This run uses the IHP SG13G2 PDK with a modified .lib file. The gates' delay, capacitance and power values were changed, so the results differ from those of the original IHP SG13G2. The other PDK files (.lef, .gds, wire RC) are unchanged.

File: config.mk
export PLATFORM = ihp-sg13g2
export DESIGN_NAME = ahb3lite_simple_master_flat
export DESIGN_NICKNAME = d
export VERILOG_FILES = /design/src/rtl/ahb3lite_pkg.sv /design/src/rtl/ahb3lite_simple_master_if.sv /design/src/rtl/ahb3lite_simple_master.sv /design/src/flat_wrapper.sv
export SDC_FILE = /design/constraint.sdc
export NUM_CORES = 1
export LEC_CHECK = 0
export BUFFER_PORTS_ARGS = -buffer_cell sg13g2_buf_2
export CAP_MARGIN = 10
export CORE_UTILIZATION = 50
export CTS_BUF_LIST = sg13g2_buf_4 sg13g2_buf_8
export CTS_CLUSTER_DIAMETER = 40
export DETAILED_ROUTE_END_ITERATION = 6
export HOLD_SLACK_MARGIN = 0.03
export LIB_FILES = /design/modified/sg13g2_stdcell_typ_1p20V_25C.lib
export PLACE_DENSITY = 0.82
export RECOVER_POWER = 100
export SKIP_LAST_GASP = 1
export SLEW_MARGIN = 25
export SYNTH_ARGS = -nofsm -noshare
export SYNTH_HDL_FRONTEND = slang
export SYNTH_SLANG_ARGS = --single-unit
File: constraint.sdc
create_clock -name HCLK -period 1.7 [get_ports HCLK]
set_input_delay 0.255 -clock HCLK [delete_from_list [all_inputs] [get_ports HCLK]]
set_output_delay 0.255 -clock HCLK [all_outputs]
set_load 0.01 [all_outputs]
File: src/rtl/ahb3lite_pkg.sv
// ---------------------------------------------------------------------------
// ahb3lite_pkg
// Shared AHB3-Lite encodings used by in-house bus agents.
// Contents: HTRANS, HBURST, HSIZE and HRESP constants.
// ---------------------------------------------------------------------------
package ahb3lite_pkg;

    localparam logic [1:0] HTRANS_IDLE   = 2'b00;
    localparam logic [1:0] HTRANS_NONSEQ = 2'b10;

    localparam logic [2:0] HBURST_SINGLE = 3'b000;

    localparam logic [2:0] HSIZE_BYTE  = 3'b000;
    localparam logic [2:0] HSIZE_HWORD = 3'b001;
    localparam logic [2:0] HSIZE_WORD  = 3'b010;

    localparam logic HRESP_OKAY  = 1'b0;
    localparam logic HRESP_ERROR = 1'b1;

endpackage

File: src/rtl/ahb3lite_simple_master_if.sv
// ---------------------------------------------------------------------------
// ahb3lite_simple_master_if
// Bundles the command/response stream and the AHB3-Lite bus of the simple
// initiator.
//   master modport : the initiator's view (drives cmd_ready, rsp_*, H* outputs)
//   slave modport  : the environment's view (drives cmd_*, HRDATA/HREADY/HRESP)
// ---------------------------------------------------------------------------
interface ahb3lite_simple_master_if #(
    parameter int HADDR_SIZE = 32,
    parameter int HDATA_SIZE = 32
);
    // command stream
    logic                  cmd_valid;
    logic                  cmd_ready;
    logic                  cmd_we;
    logic [HADDR_SIZE-1:0] cmd_addr;
    logic [2:0]            cmd_size;
    logic [HDATA_SIZE-1:0] cmd_wdata;

    // response stream
    logic                  rsp_valid;
    logic [HDATA_SIZE-1:0] rsp_rdata;
    logic                  rsp_err;

    // AHB3-Lite bus
    logic [HADDR_SIZE-1:0] HADDR;
    logic                  HWRITE;
    logic [2:0]            HSIZE;
    logic [2:0]            HBURST;
    logic [3:0]            HPROT;
    logic [1:0]            HTRANS;
    logic                  HMASTLOCK;
    logic [HDATA_SIZE-1:0] HWDATA;
    logic [HDATA_SIZE-1:0] HRDATA;
    logic                  HREADY;
    logic                  HRESP;

    modport master (
        input  cmd_valid, cmd_we, cmd_addr, cmd_size, cmd_wdata,
        output cmd_ready,
        output rsp_valid, rsp_rdata, rsp_err,
        output HADDR, HWRITE, HSIZE, HBURST, HPROT, HTRANS, HMASTLOCK, HWDATA,
        input  HRDATA, HREADY, HRESP
    );

    modport slave (
        output cmd_valid, cmd_we, cmd_addr, cmd_size, cmd_wdata,
        input  cmd_ready,
        input  rsp_valid, rsp_rdata, rsp_err,
        input  HADDR, HWRITE, HSIZE, HBURST, HPROT, HTRANS, HMASTLOCK, HWDATA,
        output HRDATA, HREADY, HRESP
    );

endinterface

File: src/rtl/ahb3lite_simple_master.sv
// ---------------------------------------------------------------------------
// ahb3lite_simple_master
// Turns a valid/ready command stream into single NONSEQ AHB3-Lite transfers
// with address/data pipelining, wait-state support and two-cycle ERROR
// handling. One in-order response is returned per accepted command.
// Ports:
//   HCLK   : clock, rising edge
//   HRESET : asynchronous active-high reset
//   bus    : ahb3lite_simple_master_if.master (command, response, AHB bus)
// ---------------------------------------------------------------------------
module ahb3lite_simple_master
    import ahb3lite_pkg::*;
#(
    parameter int         HADDR_SIZE = 32,
    parameter int         HDATA_SIZE = 32,
    parameter logic [3:0] HPROT_VAL  = 4'b0011
) (
    input  logic                      HCLK,
    input  logic                      HRESET,
    ahb3lite_simple_master_if.master  bus
);

    // address-phase stage
    logic                  a_vld_q,   a_vld_d;
    logic                  a_we_q,    a_we_d;
    logic [HADDR_SIZE-1:0] a_addr_q,  a_addr_d;
    logic [2:0]            a_size_q,  a_size_d;
    logic [HDATA_SIZE-1:0] a_wdata_q, a_wdata_d;

    // data-phase stage
    logic                  d_vld_q,   d_vld_d;
    logic                  d_we_q,    d_we_d;
    logic [HDATA_SIZE-1:0] hwdata_q,  hwdata_d;

    // set between the two ERROR cycles to force HTRANS to IDLE
    logic                  kill_q,    kill_d;

    // response
    logic                  rsp_valid_q, rsp_valid_d;
    logic                  rsp_err_q,   rsp_err_d;
    logic [HDATA_SIZE-1:0] rsp_rdata_q, rsp_rdata_d;

    logic cmd_ready;
    logic accept;
    logic a_done;
    logic d_done;

    // Handshake and phase-completion terms. A new command may enter only when
    // the address stage is empty or is handing over this cycle; a killed
    // address phase holds its command until the error sequence finishes.
    always_comb begin
        a_done    = a_vld_q & ~kill_q & bus.HREADY;
        d_done    = d_vld_q & bus.HREADY;
        cmd_ready = ~HRESET & ~kill_q & (~a_vld_q | bus.HREADY);
        accept    = bus.cmd_valid & cmd_ready;
    end

    // Next-state logic for both pipeline stages, the kill flag and the
    // response registers.
    always_comb begin
        a_vld_d     = a_vld_q;
        a_we_d      = a_we_q;
        a_addr_d    = a_addr_q;
        a_size_d    = a_size_q;
        a_wdata_d   = a_wdata_q;
        d_vld_d     = d_vld_q;
        d_we_d      = d_we_q;
        hwdata_d    = hwdata_q;
        kill_d      = kill_q;
        rsp_valid_d = d_done;
        rsp_err_d   = d_done & (bus.HRESP == HRESP_ERROR);
        rsp_rdata_d = (d_done & ~d_we_q) ? bus.HRDATA : '0;

        if (accept) begin
            a_vld_d   = 1'b1;
            a_we_d    = bus.cmd_we;
            a_addr_d  = bus.cmd_addr;
            a_size_d  = bus.cmd_size;
            a_wdata_d = bus.cmd_wdata;
        end else if (a_done) begin
            a_vld_d   = 1'b0;
        end

        if (a_done) begin
            d_vld_d  = 1'b1;
            d_we_d   = a_we_q;
            hwdata_d = a_wdata_q;
        end else if (d_done) begin
            d_vld_d  = 1'b0;
        end

        // First ERROR cycle (HREADY low) raises kill; the closing HREADY
        // cycle of the error response drops it again.
        if (d_vld_q & (bus.HRESP == HRESP_ERROR) & ~bus.HREADY) begin
            kill_d = 1'b1;
        end else if (kill_q & bus.HREADY) begin
            kill_d = 1'b0;
        end
    end

    always_ff @(posedge HCLK or posedge HRESET) begin
        if (HRESET) begin
            a_vld_q     <= 1'b0;
            a_we_q      <= 1'b0;
            a_addr_q    <= '0;
            a_size_q    <= '0;
            a_wdata_q   <= '0;
            d_vld_q     <= 1'b0;
            d_we_q      <= 1'b0;
            hwdata_q    <= '0;
            kill_q      <= 1'b0;
            rsp_valid_q <= 1'b0;
            rsp_err_q   <= 1'b0;
            rsp_rdata_q <= '0;
        end else begin
            a_vld_q     <= a_vld_d;
            a_we_q      <= a_we_d;
            a_addr_q    <= a_addr_d;
            a_size_q    <= a_size_d;
            a_wdata_q   <= a_wdata_d;
            d_vld_q     <= d_vld_d;
            d_we_q      <= d_we_d;
            hwdata_q    <= hwdata_d;
            kill_q      <= kill_d;
            rsp_valid_q <= rsp_valid_d;
            rsp_err_q   <= rsp_err_d;
            rsp_rdata_q <= rsp_rdata_d;
        end
    end

    // Bus outputs straight from the stage registers; HTRANS is a pure
    // function of two flops so reset idles the bus immediately.
    assign bus.HTRANS    = (a_vld_q & ~kill_q) ? HTRANS_NONSEQ : HTRANS_IDLE;
    assign bus.HADDR     = a_addr_q;
    assign bus.HWRITE    = a_we_q;
    assign bus.HSIZE     = a_size_q;
    assign bus.HWDATA    = hwdata_q;
    assign bus.HBURST    = HBURST_SINGLE;
    assign bus.HPROT     = HPROT_VAL;
    assign bus.HMASTLOCK = 1'b0;

    assign bus.cmd_ready = cmd_ready;
    assign bus.rsp_valid = rsp_valid_q;
    assign bus.rsp_err   = rsp_err_q;
    assign bus.rsp_rdata = rsp_rdata_q;

endmodule

File: src/flat_wrapper.sv
// flat-port wrapper written by rule: the top's interface ports become plain ports
module ahb3lite_simple_master_flat import ahb3lite_pkg::*;
#(
    parameter int         HADDR_SIZE = 32,
    parameter int         HDATA_SIZE = 32,
    parameter logic [3:0] HPROT_VAL  = 4'b0011
)
  (HCLK, HRESET, bus_cmd_valid, bus_cmd_we, bus_cmd_addr, bus_cmd_size, bus_cmd_wdata, bus_cmd_ready, bus_rsp_valid, bus_rsp_rdata, bus_rsp_err, bus_HADDR, bus_HWRITE, bus_HSIZE, bus_HBURST, bus_HPROT, bus_HTRANS, bus_HMASTLOCK, bus_HWDATA, bus_HRDATA, bus_HREADY, bus_HRESP);
  ahb3lite_simple_master_if #(.HADDR_SIZE(HADDR_SIZE), .HDATA_SIZE(HDATA_SIZE)) bus_i ();
  input  logic HCLK;
  input  logic HRESET;
  input wire logic [$bits(bus_i.cmd_valid)-1:0] bus_cmd_valid;
  input wire logic [$bits(bus_i.cmd_we)-1:0] bus_cmd_we;
  input wire logic [$bits(bus_i.cmd_addr)-1:0] bus_cmd_addr;
  input wire logic [$bits(bus_i.cmd_size)-1:0] bus_cmd_size;
  input wire logic [$bits(bus_i.cmd_wdata)-1:0] bus_cmd_wdata;
  output wire logic [$bits(bus_i.cmd_ready)-1:0] bus_cmd_ready;
  output wire logic [$bits(bus_i.rsp_valid)-1:0] bus_rsp_valid;
  output wire logic [$bits(bus_i.rsp_rdata)-1:0] bus_rsp_rdata;
  output wire logic [$bits(bus_i.rsp_err)-1:0] bus_rsp_err;
  output wire logic [$bits(bus_i.HADDR)-1:0] bus_HADDR;
  output wire logic [$bits(bus_i.HWRITE)-1:0] bus_HWRITE;
  output wire logic [$bits(bus_i.HSIZE)-1:0] bus_HSIZE;
  output wire logic [$bits(bus_i.HBURST)-1:0] bus_HBURST;
  output wire logic [$bits(bus_i.HPROT)-1:0] bus_HPROT;
  output wire logic [$bits(bus_i.HTRANS)-1:0] bus_HTRANS;
  output wire logic [$bits(bus_i.HMASTLOCK)-1:0] bus_HMASTLOCK;
  output wire logic [$bits(bus_i.HWDATA)-1:0] bus_HWDATA;
  input wire logic [$bits(bus_i.HRDATA)-1:0] bus_HRDATA;
  input wire logic [$bits(bus_i.HREADY)-1:0] bus_HREADY;
  input wire logic [$bits(bus_i.HRESP)-1:0] bus_HRESP;
  assign bus_i.cmd_valid = bus_cmd_valid;
  assign bus_i.cmd_we = bus_cmd_we;
  assign bus_i.cmd_addr = bus_cmd_addr;
  assign bus_i.cmd_size = bus_cmd_size;
  assign bus_i.cmd_wdata = bus_cmd_wdata;
  assign bus_cmd_ready = bus_i.cmd_ready;
  assign bus_rsp_valid = bus_i.rsp_valid;
  assign bus_rsp_rdata = bus_i.rsp_rdata;
  assign bus_rsp_err = bus_i.rsp_err;
  assign bus_HADDR = bus_i.HADDR;
  assign bus_HWRITE = bus_i.HWRITE;
  assign bus_HSIZE = bus_i.HSIZE;
  assign bus_HBURST = bus_i.HBURST;
  assign bus_HPROT = bus_i.HPROT;
  assign bus_HTRANS = bus_i.HTRANS;
  assign bus_HMASTLOCK = bus_i.HMASTLOCK;
  assign bus_HWDATA = bus_i.HWDATA;
  assign bus_i.HRDATA = bus_HRDATA;
  assign bus_i.HREADY = bus_HREADY;
  assign bus_i.HRESP = bus_HRESP;
  ahb3lite_simple_master #(.HADDR_SIZE(HADDR_SIZE), .HDATA_SIZE(HDATA_SIZE), .HPROT_VAL(HPROT_VAL)) u_core (.HCLK(HCLK), .HRESET(HRESET), .bus(bus_i));
endmodule
File: ihp-sg13g2_excerpts/config.mk
# Some lines of ihp-sg13g2/config.mk
# The design's config.mk overrides what is set with ?=.
export DONT_USE_CELLS += \
sg13g2_lgcp_1 \
sg13g2_sighold \
sg13g2_slgcp_1 \
sg13g2_dfrbp_2
export IO_PLACER_V ?= Metal2
export IO_PLACER_H ?= Metal3
export MIN_ROUTING_LAYER    ?= Metal2
export MAX_ROUTING_LAYER    ?= Metal5
File: ihp-sg13g2_excerpts/tech.lef
# Some lines of ihp-sg13g2/lef/sg13g2_tech.lef
LAYER Metal2
  TYPE ROUTING ;
  DIRECTION VERTICAL ;
  PITCH 0.48 ;
  WIDTH 0.20 ;
END Metal2
LAYER Metal3
  TYPE ROUTING ;
  DIRECTION HORIZONTAL ;
  PITCH 0.42 ;
  WIDTH 0.20 ;
END Metal3
LAYER Metal4
  TYPE ROUTING ;
  DIRECTION VERTICAL ;
  PITCH 0.48 ;
  WIDTH 0.20 ;
END Metal4
LAYER Metal5
  TYPE ROUTING ;
  DIRECTION HORIZONTAL ;
  PITCH 0.42 ;
  WIDTH 0.20 ;
END Metal5
# Some lines of ihp-sg13g2/lef/sg13g2_stdcell.lef
SITE CoreSite
  CLASS CORE ;
  SIZE 0.48 BY 3.78 ;
END CoreSite
File: ihp-sg13g2_excerpts/setRC.tcl
# Some lines of ihp-sg13g2/setRC.tcl
# kohm/um and pF/um, for estimates until the routed wires are extracted.
set_layer_rc -layer Metal2 -resistance 2.53519E-03 -capacitance 1.69121E-04
set_layer_rc -layer Metal3 -resistance 1.54329E-03 -capacitance 1.82832E-04
set_layer_rc -layer Metal4 -resistance 6.31424E-04 -capacitance 1.66454E-04
set_layer_rc -layer Metal5 -resistance 6.84051E-04 -capacitance 8.57431E-05
set_wire_rc -signal -resistance 2.07259E-03 -capacitance 1.73072E-04
set_wire_rc -clock -resistance 2.48603E-03 -capacitance 1.44812E-04
File: ihp-sg13g2_excerpts/modified/cells.lib
/* Modified .lib (not the original IHP SG13G2 values) */
/* An excerpt, not the whole library; the values are the modified ones that the flow read. Cells:
   for some kinds of gate, the type with the most instances after synthesis of the first run. Some
   cells of the worst setup path after layout of the first run are included. Delay tables are given
   for some arcs of that path, cut to the rows and columns near its slews and loads. Where several
   tables fit an arc's edges, the slowest sets its delay; tables that set no delay on this path are
   left out. Further tables are examples, with their first few index points only. Other cells,
   attributes and tables are omitted. */
/* /design/modified/sg13g2_stdcell_typ_1p20V_25C.lib (modified) */
library (sg13g2_stdcell_typ_1p20V_25C) {
  delay_model : table_lookup;
  capacitive_load_unit (1,pf);
  leakage_power_unit : "1pW";
  time_unit : "1ns";
  voltage_unit : "1V";
  input_threshold_pct_fall : 50;
  input_threshold_pct_rise : 50;
  nom_voltage : 1.2;
  output_threshold_pct_fall : 50;
  output_threshold_pct_rise : 50;
  slew_lower_threshold_pct_fall : 20;
  slew_lower_threshold_pct_rise : 20;
  slew_upper_threshold_pct_fall : 80;
  slew_upper_threshold_pct_rise : 80;
  power_lut_template (POWER_7x7ds1) {
    variable_1 : input_transition_time;
    variable_2 : total_output_net_capacitance;
  }
  lu_table_template (TIMING_DELAY_7x7ds1) {
    variable_1 : input_net_transition;
    variable_2 : total_output_net_capacitance;
  }
  power_lut_template (passive_POWER_7x1ds1) {
    variable_1 : input_transition_time;
  }
  cell (sg13g2_a21oi_1) {
    area : 9.072;
    cell_leakage_power : 91.5816;
    pin (Y) {
      direction : "output";
      function : "!((A1*A2)+B1)";
      timing () {
        related_pin : "A1";
        timing_sense : negative_unate;
        timing_type : combinational;
        cell_rise (TIMING_DELAY_7x7ds1) {
          index_1 ("0.0186, 0.0966");
          index_2 ("0.001, 0.0234");
          values ( \
            "0.0281461, 0.107222", \
            "0.0435887, 0.126697" \
          );
        }
      }
    }
    pin (A1) {
      direction : "input";
      capacitance : 0.00283308;
      rise_capacitance : 0.00280676;
      fall_capacitance : 0.0028594;
    }
    pin (A2) {
      direction : "input";
      capacitance : 0.00286652;
      rise_capacitance : 0.00291007;
      fall_capacitance : 0.00282297;
    }
    pin (B1) {
      direction : "input";
      capacitance : 0.00270559;
      rise_capacitance : 0.00277187;
      fall_capacitance : 0.00263932;
    }
  }
  cell (sg13g2_and2_1) {
    area : 9.072;
    cell_leakage_power : 169.26;
    pin (X) {
      direction : "output";
      function : "(A*B)";
      timing () {
        related_pin : "A";
        timing_sense : positive_unate;
        timing_type : combinational;
        cell_rise (TIMING_DELAY_7x7ds1) {
          index_1 ("0.0186, 0.0966");
          index_2 ("0.001, 0.0234, 0.039");
          values ( \
            "0.0682864, 0.139134, 0.184149", \
            "0.101442, 0.173292, 0.218228" \
          );
        }
      }
      internal_power () {
        related_pin : "B";
        rise_power (POWER_7x7ds1) {
          index_1 ("0.0186, 0.0966, 0.174");
          index_2 ("0.001, 0.0234");
          values ( \
            "0.00786682, 0.00827199", \
            "0.00761862, 0.00798133", \
            "0.00757341, 0.00787576" \
          );
        }
      }
    }
    pin (A) {
      direction : "input";
      capacitance : 0.00223745;
      rise_capacitance : 0.00223905;
      fall_capacitance : 0.00223585;
    }
    pin (B) {
      direction : "input";
      capacitance : 0.00223179;
      rise_capacitance : 0.00227876;
      fall_capacitance : 0.00218481;
    }
  }
  cell (sg13g2_buf_1) {
    area : 7.2576;
    pin (X) {
      direction : "output";
      function : "A";
      timing () {
        related_pin : "A";
        timing_sense : positive_unate;
        timing_type : combinational;
        cell_fall (TIMING_DELAY_7x7ds1) {
          index_1 ("0.0186, 0.0966, 0.174, 0.3294, 0.6408, 1.263");
          index_2 ("0.039, 0.0648");
          values ( \
            "0.115647, 0.162136", \
            "0.143439, 0.189965", \
            "0.160803, 0.207453", \
            "0.185937, 0.232639", \
            "0.220539, 0.26713", \
            "0.266633, 0.313531" \
          );
        }
      }
    }
    pin (A) {
      direction : "input";
      capacitance : 0.00165227;
      rise_capacitance : 0.00167369;
      fall_capacitance : 0.00163086;
    }
  }
  cell (sg13g2_buf_2) {
    area : 9.072;
    cell_leakage_power : 265.056;
    pin (X) {
      direction : "output";
      function : "A";
    }
    pin (A) {
      direction : "input";
      capacitance : 0.00191206;
      rise_capacitance : 0.00194399;
      fall_capacitance : 0.00188013;
    }
  }
  cell (sg13g2_dfrbpq_1) {
    area : 48.9888;
    cell_leakage_power : 408.413;
    pin (Q) {
      direction : "output";
      function : "IQ";
      timing () {
        related_pin : "CLK";
        timing_sense : non_unate;
        timing_type : rising_edge;
        cell_fall (TIMING_DELAY_7x7ds1) {
          index_1 ("0.0186, 0.0966");
          index_2 ("0.001, 0.0234");
          values ( \
            "0.101828, 0.138018", \
            "0.12665, 0.162923" \
          );
        }
      }
    }
    pin (CLK) {
      direction : "input";
      capacitance : 0.00188338;
      rise_capacitance : 0.00201916;
      fall_capacitance : 0.00172498;
      internal_power () {
        rise_power (passive_POWER_7x1ds1) {
          index_1 ("0.0186, 0.0966");
          values ( \
            "0.0135876, 0.0131124" \
          );
        }
      }
    }
    pin (D) {
      direction : "input";
      capacitance : 0.000965342;
      rise_capacitance : 0.00095848;
      fall_capacitance : 0.00097221;
    }
    pin (RESET_B) {
      direction : "input";
      capacitance : 0.00345893;
      rise_capacitance : 0.00346568;
      fall_capacitance : 0.0034533;
    }
    ff (IQ,IQN) {
      clear : "RESET_B'";
      clocked_on : "CLK";
      next_state : "D";
    }
  }
  cell (sg13g2_inv_1) {
    area : 5.4432;
    cell_leakage_power : 59.223;
    pin (Y) {
      direction : "output";
      function : "!(A)";
      timing () {
        related_pin : "A";
        timing_sense : negative_unate;
        timing_type : combinational;
        cell_rise (TIMING_DELAY_7x7ds1) {
          index_1 ("0.0186, 0.0966");
          index_2 ("0.001, 0.0234, 0.039");
          values ( \
            "0.0121332, 0.0500892, 0.0756008", \
            "0.0235017, 0.0751536, 0.101682" \
          );
        }
      }
    }
    pin (A) {
      direction : "input";
      capacitance : 0.00232263;
      rise_capacitance : 0.00236455;
      fall_capacitance : 0.00228073;
    }
  }
  cell (sg13g2_mux2_1) {
    area : 18.144;
    cell_leakage_power : 266.046;
    pin (X) {
      direction : "output";
      function : "(!S*A0)+(S*A1)";
      timing () {
        related_pin : "S";
        timing_sense : negative_unate;
        timing_type : combinational;
        when : "(A0 * !A1)";
        cell_rise (TIMING_DELAY_7x7ds1) {
          index_1 ("0.0966, 0.174, 0.3294");
          index_2 ("0.001, 0.0234, 0.039");
          values ( \
            "0.0952723, 0.139654, 0.16762", \
            "0.108527, 0.152892, 0.180807", \
            "0.12734, 0.171745, 0.1997" \
          );
        }
      }
      internal_power () {
        related_pin : "S";
        rise_power (POWER_7x7ds1) {
          index_1 ("0.0186, 0.0966");
          index_2 ("0.001, 0.0234");
          values ( \
            "0.00835063, 0.00870078", \
            "0.0082666, 0.00859899" \
          );
        }
      }
    }
    pin (A0) {
      direction : "input";
      capacitance : 0.00236347;
      rise_capacitance : 0.00239956;
      fall_capacitance : 0.00232737;
    }
    pin (A1) {
      direction : "input";
      capacitance : 0.00245192;
      rise_capacitance : 0.00248787;
      fall_capacitance : 0.00241597;
    }
    pin (S) {
      direction : "input";
      capacitance : 0.00429276;
      rise_capacitance : 0.0043321;
      fall_capacitance : 0.00425343;
    }
  }
  cell (sg13g2_nand3b_1) {
    area : 12.7008;
    cell_leakage_power : 133.179;
    pin (Y) {
      direction : "output";
      function : "!(!A_N*B*C)";
      timing () {
        related_pin : "B";
        timing_sense : negative_unate;
        timing_type : combinational;
        cell_fall (TIMING_DELAY_7x7ds1) {
          index_1 ("0.0186, 0.0966, 0.174");
          index_2 ("0.039, 0.0648, 0.108");
          values ( \
            "0.265743, 0.409029, 0.648674", \
            "0.297346, 0.440987, 0.680993", \
            "0.327878, 0.472047, 0.712368" \
          );
        }
      }
    }
    pin (A_N) {
      direction : "input";
      capacitance : 0.00162247;
      rise_capacitance : 0.00164434;
      fall_capacitance : 0.00160059;
    }
    pin (B) {
      direction : "input";
      capacitance : 0.00217036;
      rise_capacitance : 0.00224752;
      fall_capacitance : 0.00209319;
    }
    pin (C) {
      direction : "input";
      capacitance : 0.00218258;
      rise_capacitance : 0.00227114;
      fall_capacitance : 0.00209403;
    }
  }
  cell (sg13g2_nor2_1) {
    area : 7.2576;
    pin (Y) {
      direction : "output";
      function : "!(A+B)";
      timing () {
        related_pin : "A";
        timing_sense : negative_unate;
        timing_type : combinational;
        cell_rise (TIMING_DELAY_7x7ds1) {
          index_1 ("0.0186, 0.0966, 0.174");
          index_2 ("0.001, 0.0234");
          values ( \
            "0.0260077, 0.107209", \
            "0.0406786, 0.126505", \
            "0.0486502, 0.143342" \
          );
        }
      }
    }
    pin (A) {
      direction : "input";
      capacitance : 0.00231092;
      rise_capacitance : 0.00228926;
      fall_capacitance : 0.00233258;
    }
    pin (B) {
      direction : "input";
      capacitance : 0.00221849;
      rise_capacitance : 0.00227451;
      fall_capacitance : 0.00216246;
    }
  }
  cell (sg13g2_nor2b_1) {
    area : 9.072;
    cell_leakage_power : 123.745;
    pin (Y) {
      direction : "output";
      function : "!(A+!B_N)";
    }
    pin (A) {
      direction : "input";
      capacitance : 0.00222184;
      rise_capacitance : 0.00227801;
      fall_capacitance : 0.00216568;
    }
    pin (B_N) {
      direction : "input";
      capacitance : 0.00172211;
      rise_capacitance : 0.00174506;
      fall_capacitance : 0.00169916;
    }
  }
  cell (sg13g2_o21ai_1) {
    area : 9.072;
    cell_leakage_power : 119.042;
    pin (Y) {
      direction : "output";
      function : "!((A1+A2)*B1)";
      timing () {
        related_pin : "A1";
        timing_sense : negative_unate;
        timing_type : combinational;
        cell_rise (TIMING_DELAY_7x7ds1) {
          index_1 ("0.0186, 0.0966, 0.174");
          index_2 ("0.001, 0.0234");
          values ( \
            "0.0421101, 0.140885", \
            "0.0600694, 0.1613", \
            "0.0717469, 0.178772" \
          );
        }
      }
    }
    pin (A1) {
      direction : "input";
      capacitance : 0.00256238;
      rise_capacitance : 0.00263278;
      fall_capacitance : 0.00249198;
    }
    pin (A2) {
      direction : "input";
      capacitance : 0.00253886;
      rise_capacitance : 0.00268093;
      fall_capacitance : 0.00239678;
    }
    pin (B1) {
      direction : "input";
      capacitance : 0.00243932;
      rise_capacitance : 0.00250771;
      fall_capacitance : 0.00237093;
    }
  }
  cell (sg13g2_tiehi) {
    area : 7.2576;
    cell_leakage_power : 67.9373;
    pin (L_HI) {
      direction : "output";
      function : "1";
    }
  }
}
# results with the modified .lib
-- Yosys cells after proc, flatten, opt, wreduce, memory -nomap -nowiden
Cells that the tools add are included.
W data, S select, Z words.
- add/sub/neg operators: 0
- $mul: 0
- div/mod/pow operators: 0
- $lt $le $gt $ge: 0
- equal/unequal tests: 0
- shift-type cells: 0
- mux-type cells: 8
- bitwise gates (word level): 17
- reductions and logical operators: 3
- operators by type and width (operator ; number):
    $mux W32 ; 1
    $and A1 B1 Y1 ; 11
    $mux W1 ; 6
    $reduce_bool A2 Y1 ; 3
    $not A1 Y1 ; 5
    $mux W2 ; 1
    $or A1 B1 Y1 ; 1
- flip-flop bits (word level): 138
- bits in latches: 0
- memory bits (writable): 0
- bits in read-only memories: 0
- bits of input ports: 105
- output and inout bits: 113
- word-level logic and storage cells: 40
- memories kept: 0

-- Longest topological paths before layout
Gate-level depths: netlist of the first run.
- word-level depth: 5
- mapped depth: 6
- mapped depth without buffers: 3

-- Least setup slack after synthesis of the first run
No wires, ideal clock.
- kind: input to register
- start: in bus_HREADY
- end: reg u_core.a_wdata_q[14]
- arrival: 0.632 ns
- data required time: 1.623 ns
- setup slack: 0.991 ns
- stages on the path: 6
- path buffers: 3
- cell sequence: nor2b_1 nand3b_1 buf_2 buf_8 buf_8 mux2_1
- longest elaborated chain between the ends: 3
- RTL lines (item ; RTL line ; source):
    start, declared ; flat_wrapper.sv:30 ; input wire logic [$bits(bus_i.HREADY)-1:0] bus_HREADY;
    $or A1 B1 Y1 ; ahb3lite_simple_master.sv:54 ; cmd_ready = ~HRESET & ~kill_q & (~a_vld_q | bus.HREADY);
    $and A1 B1 Y1 ; ahb3lite_simple_master.sv:54 ;
    $and A1 B1 Y1 ; ahb3lite_simple_master.sv:55 ; accept = bus.cmd_valid & cmd_ready;
    end signal, assigned ; ahb3lite_simple_master.sv:120 ; a_wdata_q <= a_wdata_d;
    end, declared ; ahb3lite_simple_master.sv:28 ; logic [HDATA_SIZE-1:0] a_wdata_q, a_wdata_d;
No other way between the ends.
A chain may end at the register's enable or synchronous reset.

-- Final worst setup path of the first run
- start: reg u_core.kill_q
- end: reg u_core.a_addr_q[10] (netlist: u_core.bus.HADDR[10])
- longest elaborated chain between the ends: 4
- RTL lines (item ; RTL line ; source):
    start, declared ; ahb3lite_simple_master.sv:36 ; logic kill_q, kill_d;
    start signal, assigned ; ahb3lite_simple_master.sv:124 ; kill_q <= kill_d;
    $not A1 Y1 ; ahb3lite_simple_master.sv:54 ;
    $and A1 B1 Y1 (2 in series) ; ahb3lite_simple_master.sv:54 ;
    $and A1 B1 Y1 ; ahb3lite_simple_master.sv:55 ;
    end signal, assigned ; ahb3lite_simple_master.sv:118 ; a_addr_q <= a_addr_d;
    end, declared ; ahb3lite_simple_master.sv:26 ; logic [HADDR_SIZE-1:0] a_addr_q, a_addr_d;
No other way between the ends.

-- Cells and area after synthesis of the first run, for the excerpt's cell types
- instances and area (cell ; number ; area of all instances (sq um)):
    dfrbpq_1 ; 138 ; 6760.5
    mux2_1 ; 101 ; 1832.5
    and2_1 ; 34 ; 308.4
    buf_2 ; 11 ; 99.8
    buf_1 ; 9 ; 65.3
    nor2b_1 ; 3 ; 27.2
    nand3b_1 ; 2 ; 25.4
    nor2_1 ; 2 ; 14.5
    inv_1 ; 2 ; 10.9
    a21oi_1 ; 1 ; 9.1
    o21ai_1 ; 1 ; 9.1
    tiehi ; 1 ; 7.3
    types not in the excerpt (5) ; 8 ; 110.7
    total ; 313 ; 9280.7

-- Worst setup path after layout of the first run, arc by arc
With extracted wires. A load is pins plus wire; the timer also models wire resistance, so a delay can differ from the table's value at that load.
- kind: register to register
- launch clock arrival: 0.2938 ns
- arcs (cell ; timing arc ; edge in and out ; input wire delay (ns) ; input transition (ns) ; output load (pF) ; cell delay (ns) ; arrival at the output (ns)):
    dfrbpq_1 ; CLK->Q ; rise->fall ; 0.0000 ; 0.0302 ; 0.0173 ; 0.1317 ; 0.4254
    nor2_1 ; A->Y ; fall->rise ; 0.0003 ; 0.0403 ; 0.0087 ; 0.0583 ; 0.4840
    nand3b_1 ; B->Y ; rise->fall ; 0.0001 ; 0.0544 ; 0.0424 ; 0.2987 ; 0.7827
    buf_1 ; A->X ; fall->fall ; 0.0011 ; 0.3384 ; 0.0391 ; 0.1867 ; 0.9705
    buf_1 ; A->X ; fall->fall ; 0.0007 ; 0.1039 ; 0.0414 ; 0.1490 ; 1.1202
    mux2_1 ; S->X ; fall->rise ; 0.0005 ; 0.1078 ; 0.0036 ; 0.1023 ; 1.2231
- arrival: 1.2231 ns
- data required time: 1.9223 ns
- setup slack: 0.6992 ns

# results with the modified .lib
==> results.py, run 1 <==
metrics = {
    "outcome": {
        "outcome": "finished with violations",
        "violations": "fanout limit",
    },
    "floorplanning": {
        "fp-row-count": 35,
        "tap_cells": 0,
        "dieArea_um2": 29300,
        "initial_core_util_pct": 51.6,
        "io_pins": 218,
        "fp.dieH_um": 171,
        "core_area_um2": 18000,
        "die_w_um": 171,
    },
    "worst_setup_path": {
        "reg2reg_to": "u_core.bus.HADDR[10]",
        "critPathCapture": "u_core.bus.HADDR[10]",
        "arrival_ns": 1.22,
        "worst_path_max_delay_cell": "nand3b_1",
        "crit_type": "reg2reg",
        "end_kind": "flop",
        "cpPeakStageDelay_ns": 0.30,
        "crit_top_cell": "buf_1",
        "crit_family": "simple AND/OR/NAND/NOR gates",
        "path_cells": "nor2_1, nand3b_1, buf_1, buf_1, mux2_1",
        "path_buf_inv": 2,
        "critPathLaunchType": "flop",
        "r2r_start": "u_core.kill_q",
        "crit_start": "u_core.kill_q",
        "cp_num_cells": 5,
        "required_ns": 1.92,
        "crit_fanout": 8,
        "reg2regPathDepth": 5,
        "r2r_setup_slack_ns": 0.70,
    },
    "power_and_ir_drop": {
        "total_power_uw": 11200,
        "power_leakage_uw": 0.528,
        "p_per_area_nw_per_um2": 936,
        "ir_worst_vdd_mv": 5.45,
    },
    "clock_network": {
        "tritoncts.num_buffers": 49,
        "clk_pin_slew_worst_paths_ns": 0.03,
        "htree_num_levels": 5,
        "hold_buffers": 0,
        "clk_latency_ns": 0.30,
        "cts.sinks": 138,
        "clk_root_buffer_cell": "buf_4",
        "cts_setup_buffers": 0,
        "cts_tree": "done",
        "cts_max_path_buffers": 3,
        "cts.repair.resized": 0,
    },
    "timing": {
        "report.final.slew_viol_count": 0,
        "final.setup.tns_ns": 0,
        "grt_setup_unrepaired": "no",
        "fin_crit_ns": 1.00,
        "fin_worst_hold_slack_ns": 0.0662,
        "setup_viol": 0,
        "slew_headroom_pct": 86.5,
        "clock_skew_ns": 0.00714,
        "tightest_slew_ns": 0.338,
        "fmax_mhz": 999,
        "drv_fanout": 1,
        "hold_viol_final": 0,
        "fin_crit_sh_pct": 58.9,
    },
    "synth": {
        "seq_area_frac_synth_pct": 72.8,
        "ys_top_cells_by_area": "dfrbpq_1 73%, mux2_1 20%, and2_1 3.3%, buf_2 1.1%, buf_1 0.70%",
        "postSynthAreaPerCell_um2": 29.7,
        "netlist_instances": 313,
        "yosys_register_bits": 138,
        "synth_top_area_share_pct": 72.8,
        "yosysTopAreaCell": "dfrbpq_1",
        "ys_warn_count": 1,
        "netlist_area_um2": 9280,
        "yosysUniqueCellTypes": 17,
    },
    "run": {
        "maxCapViolCount": 0,
    },
    "place": {
        "place.gp.congestion": 0.582,
        "placed_cells": 549,
        "hpwlAfterDp_um": 14900,
        "io_buffers": 208,
    },
    "cells_and_area": {
        "antenna-diode-count": 0,
        "stdcell_count": 608,
        "final_nets": 705,
        "fillers": 829,
        "areaGrowthSynthToFinish_pct": 29.5,
        "final_layout_size_suffix_gt1_share_pct": 25.2,
    },
    "detailed_routing": {
        "drc": 0,
        "dr.pass1.iters": 4,
        "drt.antenna.violating_nets": 0,
        "via_per_inst": 5.25,
        "first_iter_violations": 96,
        "wl_metal2_um": 10400,
        "wl_per_cell_um": 30.6,
        "wl_um": 18600,
        "route.metal4.wl_um": 79,
        "num_vias": 3194,
        "dr_wl_metal3_um": 8100,
    },
    "global_route": {
        "grt_max_degree": 17,
        "overflow": 0,
        "grtUsageTotal_pct": 8.46,
        "first_global_vias": 3647,
        "antenna_found_initial": 0,
        "grt_pass1_wl_um": 27400,
    },
    "hold_path": {
        "hp-class": "in2reg",
    },
}
-- Yosys cell counts --
cell type,count
nand2_1,2
buf_8,2
buf_2,11
dfrbpq_1,138
tielo,1
nand3b_1,2
nor2b_2,1
tiehi,1
nor2_1,2
and2_1,34
buf_4,2
o21ai_1,1
inv_1,2
a21oi_1,1
mux2_1,101
nor2b_1,3
buf_1,9
-- through the flow --
step	area [um2]	worst slack (ns)	utilization (%)
floorplan	9330	0.404	-
CTS	12200	0.715	68.0
global placement	11300	0.591	62.9
global route	12000	0.590	66.9
finish	12000	0.699	66.9
detailed placement	11300	0.536	62.9
-- worst min path at each step --
stage / startpoint / endpoint / slack [ns] / cells past startpoint
floorplan: u_core.kill_q / u_core.kill_q / 0.17 / 2
global placement: u_core.kill_q / u_core.kill_q / 0.18 / 2
detailed placement: u_core.kill_q / u_core.kill_q / 0.18 / 2
CTS: bus_HREADY / u_core.kill_q / 0.05 / 2
global route: bus_HREADY / u_core.kill_q / 0.04 / 2
finish: bus_HREADY / u_core.kill_q / 0.07 / 2
-- where the power goes --
part / internal [uW] / switching [uW]
clock: 1210 / 718
sequential: 7330 / 357
combinational: 910 / 717
total: 9450 / 1790
-- layout make-up --
type	count	area, um2	area share [%]
inverter	2	10.9	0.0906
multi-input combinational	147	2250	18.7
clock inverter	10	54.4	0.453
timing repair buffer	253	2020	16.8
tie	9	65.3	0.543
sequential	138	6760	56.2
clock buffer	49	856	7.12
-- state kept, by name (all words and copies together), names as in the netlist, 3 cells and up --
name	flops
u_core.bus.HWDATA	32
u_core.bus.HSIZE	3
u_core.bus.HADDR	32
u_core.a_wdata_q	32
u_core.bus.rsp_rdata	32
-- logic make-up (layout without fill, tap and decap cells) --
kind of cell | count (synthesis) | after routing | synth area share [%]
other cells | 2 | 9 | 0.156
flops | 138 | 138 | 72.8
buf+inv | 26 | 314 | 2.72
mux | 101 | 101 | 19.7
simple gates | 44 | 44 | 4.34
compound gates | 2 | 2 | 0.196
-- metal layers --
layer   vias up  share of wire (%)  GRT usage, %
Metal1     1737                  -             -
Metal2     1436                 56          21.6
Metal4        0               0.42             0
Metal5        -                  0             0
Metal3       21                 44          13.1
-- cell usage in the layout (no fill, tap or decap) --
cell type  Yosys  final
tielo          1      7
a21oi_1        1      1
tiehi          1      2
dfrbpq_1     138    138
buf_2         11    104
mux2_1       101    101
buf_4          2     33
o21ai_1        1      1
nor2b_1        3      4
inv_1          2     12
buf_8          2     16
nor2_1         2      2
buf_1          9    149
nand3b_1       2      2
nand2_1        2      2
and2_1        34     34
No activity file was read; power rests on OpenSTA's default activity.
==> run 2, diff against run 1 <==
ABC_AREA = 1   (was default)
CORE_UTILIZATION = 47   (was 50)
PLACE_DENSITY = 0.79   (was 0.82)
clock period = 0.9 ns   (was 1.7 ns; I/O delays follow)
# results with the modified .lib
==> results.py, run 2 <==
metrics = {
    "floorplanning": {
        "die_w_um": 183,
        "fp-row-count": 38,
        "fp.dieH_um": 183,
        "dieArea_um2": 33600,
        "io_pins": 218,
        "initial_core_util_pct": 48.6,
        "core_area_um2": 21200,
        "tap_cells": 0,
    },
    "clock_network": {
        "cts_tree": "done",
        "clk_root_buffer_cell": "buf_8",
        "clk_latency_ns": 0.21,
        "cts.sinks": 138,
        "tritoncts.num_buffers": 49,
        "cts_max_path_buffers": 3,
        "cts_setup_buffers": 0,
        "clk_pin_slew_worst_paths_ns": 0.02,
        "htree_num_levels": 5,
    },
    "global_route": {
        "antenna_found_initial": 0,
        "overflow": 0,
        "grt_pass1_wl_um": 37600,
        "grtUsageTotal_pct": 9.97,
        "top_usage_layer": "Metal2",
        "grtUsagemetal4_pct": 0.761,
        "use_metal2_pct": 25.7,
        "grt_util_metal3_pct": 14.7,
        "first_global_vias": 5177,
        "grt_max_degree": 17,
    },
    "synth": {
        "ys_warn_count": 1,
        "synth_comb_area_leader": "simple AND/OR/NAND/NOR gates",
        "postSynthAreaPerCell_um2": 17.9,
        "synth_xor_area_share_pct": 0,
        "synth-compound-area-share_pct": 3.17,
        "yosys_register_bits": 138,
        "synth_top_area_share_pct": 65.5,
        "synth_common_cells": "138 x dfrbpq_1, 108 x nor2_1, 100 x nor2b_1, 78 x inv_1, 68 x nor3_1",
        "netlist_instances": 577,
        "yosysUniqueCellTypes": 16,
        "ys_top_cells_by_area": "dfrbpq_1 66%, nor2b_1 8.8%, nor2_1 7.6%, nor3_1 6.0%, inv_1 4.1%",
        "netlist_area_um2": 10300,
        "seq_area_frac_synth_pct": 65.5,
        "ys.flop_type": "dfrbpq_1",
        "synth_most_common_cell": "dfrbpq_1",
        "yosysTopAreaCell": "dfrbpq_1",
        "synth_mux_area_share_pct": 0,
        "synth_simple_gate_area_share_pct": 22.8,
    },
    "cells_and_area": {
        "multiInputGateArea_um2": 2670,
        "final_cell_mix": "178 x buf_1, 138 x dfrbpq_1, 108 x nor2_1",
        "antenna-diode-count": 0,
        "final_common_cell": "buf_1",
        "areaGrowthSynthToFinish_pct": 36.0,
        "seq_area_um2": 6760,
        "fillers": 1047,
        "final_layout_size_suffix_gt1_share_pct": 16.9,
        "fin_util_pct": 66.1,
        "final_nets": 1021,
    },
    "place": {
        "hpwlAfterDp_um": 17900,
        "place.gp.congestion": 0.580,
        "io_buffers": 208,
    },
    "worst_setup_path": {
        "crit_fanout": 8,
        "critPathLaunchType": "flop",
        "arrival_ns": 0.67,
        "crit_type": "reg2out",
        "required_ns": 0.76,
        "end_kind": "output pin",
        "r2r_setup_slack_ns": 0.18,
    },
    "power_and_ir_drop": {
        "p_switching_uw": 4170,
        "combPwrFrac_pct": 16.0,
        "ir_worst_vdd_mv": 23.4,
        "p_per_area_nw_per_um2": 1610,
        "p_clk_share_pct": 22.6,
        "power_frac_seq_pct": 61.4,
        "intPower_uw": 18500,
        "netSwitchingFraction_pct": 18.4,
        "power_leakage_uw": 0.640,
        "total_power_uw": 22600,
    },
    "timing": {
        "fmax_mhz": 1240,
        "clock_skew_ns": 0.00611,
        "hold_viol_final": 0,
        "fin_crit_ns": 0.805,
        "grt_setup_unrepaired": "no",
        "drv_fanout": 1,
        "fin_crit_sh_pct": 89.4,
        "slew_headroom_pct": 93.9,
        "report.final.slew_viol_count": 0,
        "setup_viol": 0,
        "tightest_slew_ns": 0.152,
        "final.setup.tns_ns": 0,
    },
    "detailed_routing": {
        "via_per_inst": 5.24,
        "first_iter_violations": 246,
        "drc": 0,
        "drt.antenna.violating_nets": 0,
        "wl_per_cell_um": 26.9,
        "dr.pass1.iters": 4,
        "wl_um": 24900,
        "num_vias": 4846,
    },
    "hold_path": {
        "hp-class": "in2reg",
    },
    "run": {
        "maxCapViolCount": 0,
    },
    "outcome": {
        "outcome": "finished with violations",
        "violations": "fanout limit",
    },
}
run 2: path summary, 6_finish.rpt:
check                                          end  cells past startpoint           startpoint
max in group asynchronous  u_core.bus.rsp_rdata[8]                      4               HRESET
max reg2reg                  u_core.bus.HWDATA[29]                      5        u_core.kill_q
max                                  bus_cmd_ready                      6       u_core.a_vld_q
min reg2reg                   u_core.bus.HWDATA[3]                      2  u_core.a_wdata_q[3]
min in group asynchronous    u_core.bus.HWDATA[30]                      2               HRESET
min                            u_core.bus.HADDR[8]                      3      bus_cmd_addr[8]
run 2: cell type report:
type,instances,share of cell area (%)
clock buffer,49,8.24
clock inverter,10,0.388
inverter,79,3.08
multi-input combinational,316,19.0
sequential,138,48.2
tie,9,0.466
timing repair buffer,323,20.6
run 2: worst max-delay path, stage by stage (launching register included):
cell and delay [ns]:
dfrbpq_1 0.11, inv_2 0.02, o21ai_1 0.07, buf_4 0.11, buf_2 0.08, inv_1 0.02, buf_1 0.06
run 2: logic make-up (layout without fill, tap and decap cells):
logic type / after synthesis / after routing
and+or+nand+nor: 280 / 280
DFF: 138 / 138
AOI/OAI and AO/OA: 36 / 36
buffers and inverters: 121 / 461
other: 2 / 9
run 2: power groups by stage:
stage	logic (uW)	registers [uW]	clock network, uW
2_1_floorplan	1770	14200	0
3_3_place_gp	3610	13900	0
3_5_place_dp	3750	13900	0
4_1_cts	3840	13900	5130
5_1_grt	4110	14100	5450
6_report	3620	13900	5120
run 2: layer usage:
layer | wire length [um] | vias up
Metal1 | - | 2552
Metal3 | 10300 | 112
Metal5 | 0 | -
Metal4 | 870 | 0
Metal2 | 13700 | 2182
run 2: per-stage QoR:
step,setup slack [ns],hold slack [ns],cell area (um2),std cells
2_1_floorplan,0.182,0.161,10400,584
3_3_place_gp,0.178,0.165,12400,826
3_5_place_dp,0.141,0.166,12400,826
4_1_cts,0.0400,0.0307,14100,918
5_1_grt,0.00913,0.0315,14000,924
6_report,0.0951,0.0495,14000,924
run 2: what timing repair did:
action,4_1_cts,5_1_grt
setup endpoints to repair,0,1
hold buffers,33,6
gates resized for setup,0,2
endpoints found under the hold margin,33,6
==> run 3, diff against run 2 <==
BUFFER_PORTS_ARGS = -buffer_cell sg13g2_buf_4   (was -buffer_cell sg13g2_buf_2)
CORE_ASPECT_RATIO = 1.75   (was default)
# results with the modified .lib
==> results.py, run 3 (same netlist as run 2, synthesis figures left out) <==
metrics = {
    "worst_setup_path": {
        "worst_path_max_delay_cell": "dfrbpq_1",
        "arrival_ns": 0.61,
        "crit_fanout": 7,
        "required_ns": 0.76,
        "crit_family": "buffers and inverters",
        "path_cells": "inv_1, o21ai_1, buf_2, inv_1, buf_1",
        "crit_type": "reg2out",
        "crit_top_cell": "inv_1",
        "end_kind": "output pin",
        "cpPeakStageDelay_ns": 0.11,
        "path_buf_inv": 4,
        "critPathLaunchType": "flop",
    },
    "detailed_routing": {
        "route.metal4.wl_um": 501,
        "first_iter_violations": 255,
        "drc": 0,
        "wl_metal2_um": 14400,
        "via_per_inst": 5.34,
        "dr_wl_metal3_um": 10400,
        "drt.antenna.violating_nets": 0,
        "dr.pass1.iters": 6,
        "wl_per_cell_um": 27.4,
        "wl_um": 25400,
        "num_vias": 4931,
    },
    "cells_and_area": {
        "antenna-diode-count": 0,
        "final_cell_mix": "175 x buf_1, 138 x dfrbpq_1, 108 x nor2_1",
        "multiInputGateArea_um2": 2670,
        "final_layout_size_suffix_gt1_share_pct": 16.2,
        "final_common_cell": "buf_1",
        "areaGrowthSynthToFinish_pct": 41.7,
        "final_nets": 1021,
        "fillers": 1018,
        "seq_area_um2": 6760,
        "fin_util_pct": 68.1,
    },
    "power_and_ir_drop": {
        "power_leakage_uw": 0.633,
        "ir_worst_vdd_mv": 13.5,
        "p_per_area_nw_per_um2": 1550,
    },
    "place": {
        "hpwlAfterDp_um": 18700,
        "place.gp.congestion": 0.588,
        "io_buffers": 208,
        "pre_cts_ws_ns": 0.136,
    },
    "global_route": {
        "use_metal2_pct": 27.7,
        "grt_util_metal3_pct": 14.3,
        "grt_max_degree": 17,
        "top_usage_layer": "Metal2",
        "grtUsagemetal4_pct": 0.331,
        "first_global_vias": 5191,
        "grt_pass1_wl_um": 38500,
        "antenna_found_initial": 0,
        "grtUsageTotal_pct": 10.2,
        "overflow": 0,
    },
    "timing": {
        "fin_crit_sh_pct": 83.2,
        "tightest_slew_ns": 0.181,
        "hold_viol_final": 0,
        "finalWorstSetupSlack_ns": 0.151,
        "report.final.slew_viol_count": 0,
        "clock_skew_ns": 0.00577,
        "fmax_mhz": 1330,
        "setup_viol": 0,
        "grt_setup_unrepaired": "no",
        "fin_crit_ns": 0.749,
        "slew_headroom_pct": 92.8,
        "final.setup.tns_ns": 0,
        "drv_fanout": 1,
    },
    "outcome": {
        "outcome": "finished with violations",
        "violations": "fanout limit",
    },
    "floorplanning": {
        "initial_core_util_pct": 48.1,
        "fp.dieH_um": 231,
        "dieArea_um2": 34000,
        "die_w_um": 147,
        "tap_cells": 0,
        "fp-row-count": 51,
        "io_pins": 218,
        "core_area_um2": 21500,
    },
    "clock_network": {
        "htree_num_levels": 5,
        "clk_root_buffer_cell": "buf_8",
        "clk_pin_slew_worst_paths_ns": 0.02,
        "cts_tree": "done",
        "cts.sinks": 138,
        "clk_latency_ns": 0.21,
        "cts_max_path_buffers": 3,
        "tritoncts.num_buffers": 49,
    },
    "run": {
        "maxCapViolCount": 0,
    },
    "hold_path": {
        "hp-class": "in2reg",
    },
}
run 3: changes by cell type in the layout (fill, tap and decap cells not counted), sizes merged:
| cell | previous run | this run |
|---|---|---|
| buf | 333 | 324 |
| dlygate4sd2 | 0 | 8 |
| dlygate4sd3 | 39 | 40 |
run 3: tightest hold or removal path, delay by kind of cell:
family | cells | cell delay [ns]
buf+inv | 1 | 0.05
simple gates | 2 | 0.06
run 3: area by class of cell:
class	instances	area share, %
Tie cell	9	0.447
Sequential cell	138	46.2
Timing Repair Buffer	323	23.8
Multi-Input combinational cell	316	18.3
Inverter	79	2.94
Clock buffer	49	7.91
Clock inverter	10	0.372
run 3: worst paths after layout:
| check | startpoint | endpoint | slack [ns] | cells after the start |
|---|---|---|---|---|
| hold / removal | bus_HRESP | u_core.bus.rsp_err | 0.05 | 3 |
| setup / recovery | u_core.a_vld_q | bus_cmd_ready | 0.15 | 5 |
| max in group asynchronous | HRESET | u_core.bus.HWDATA[6] | 0.22 | 5 |
| setup reg to reg | u_core.a_vld_q | u_core.bus.HWDATA[24] | 0.17 | 6 |
| min in group asynchronous | HRESET | u_core.bus.HWDATA[19] | 0.26 | 2 |
| hold reg to reg | u_core.a_wdata_q[17] | u_core.bus.HWDATA[17] | 0.17 | 2 |
run 3: per-stage QoR:
stage	cells	hold WS (ns)	power (uW)	cell area (um2)
after floorplan	584	0.161	15900	10400
after global placement	825	0.165	18200	13500
after detailed placement	825	0.170	18400	13500
after CTS	916	0.0324	23600	15300
after global routing	924	0.0308	23700	14600
final	924	0.0490	22700	14600
run 3: metal layers:
| layer | up-vias | share of wire (%) |
|---|---|---|
| Metal2 | 2303 | 57 |
| Metal4 | 0 | 2.0 |
| Metal1 | 2551 | - |
| Metal5 | - | 0 |
| Metal3 | 77 | 41 |
run 3: what timing repair did:
action	4_1_cts	5_1_grt
hold buffers	32	8
endpoints found under the hold margin	32	8
setup buffers	0	0
gates resized for setup	0	0
run 3: report_power, final:
| part | switching, uW | internal, uW |
|---|---|---|
| Sequential | 494 | 13400 |
| Clock | 1600 | 3460 |
| Combinational | 2020 | 1700 |
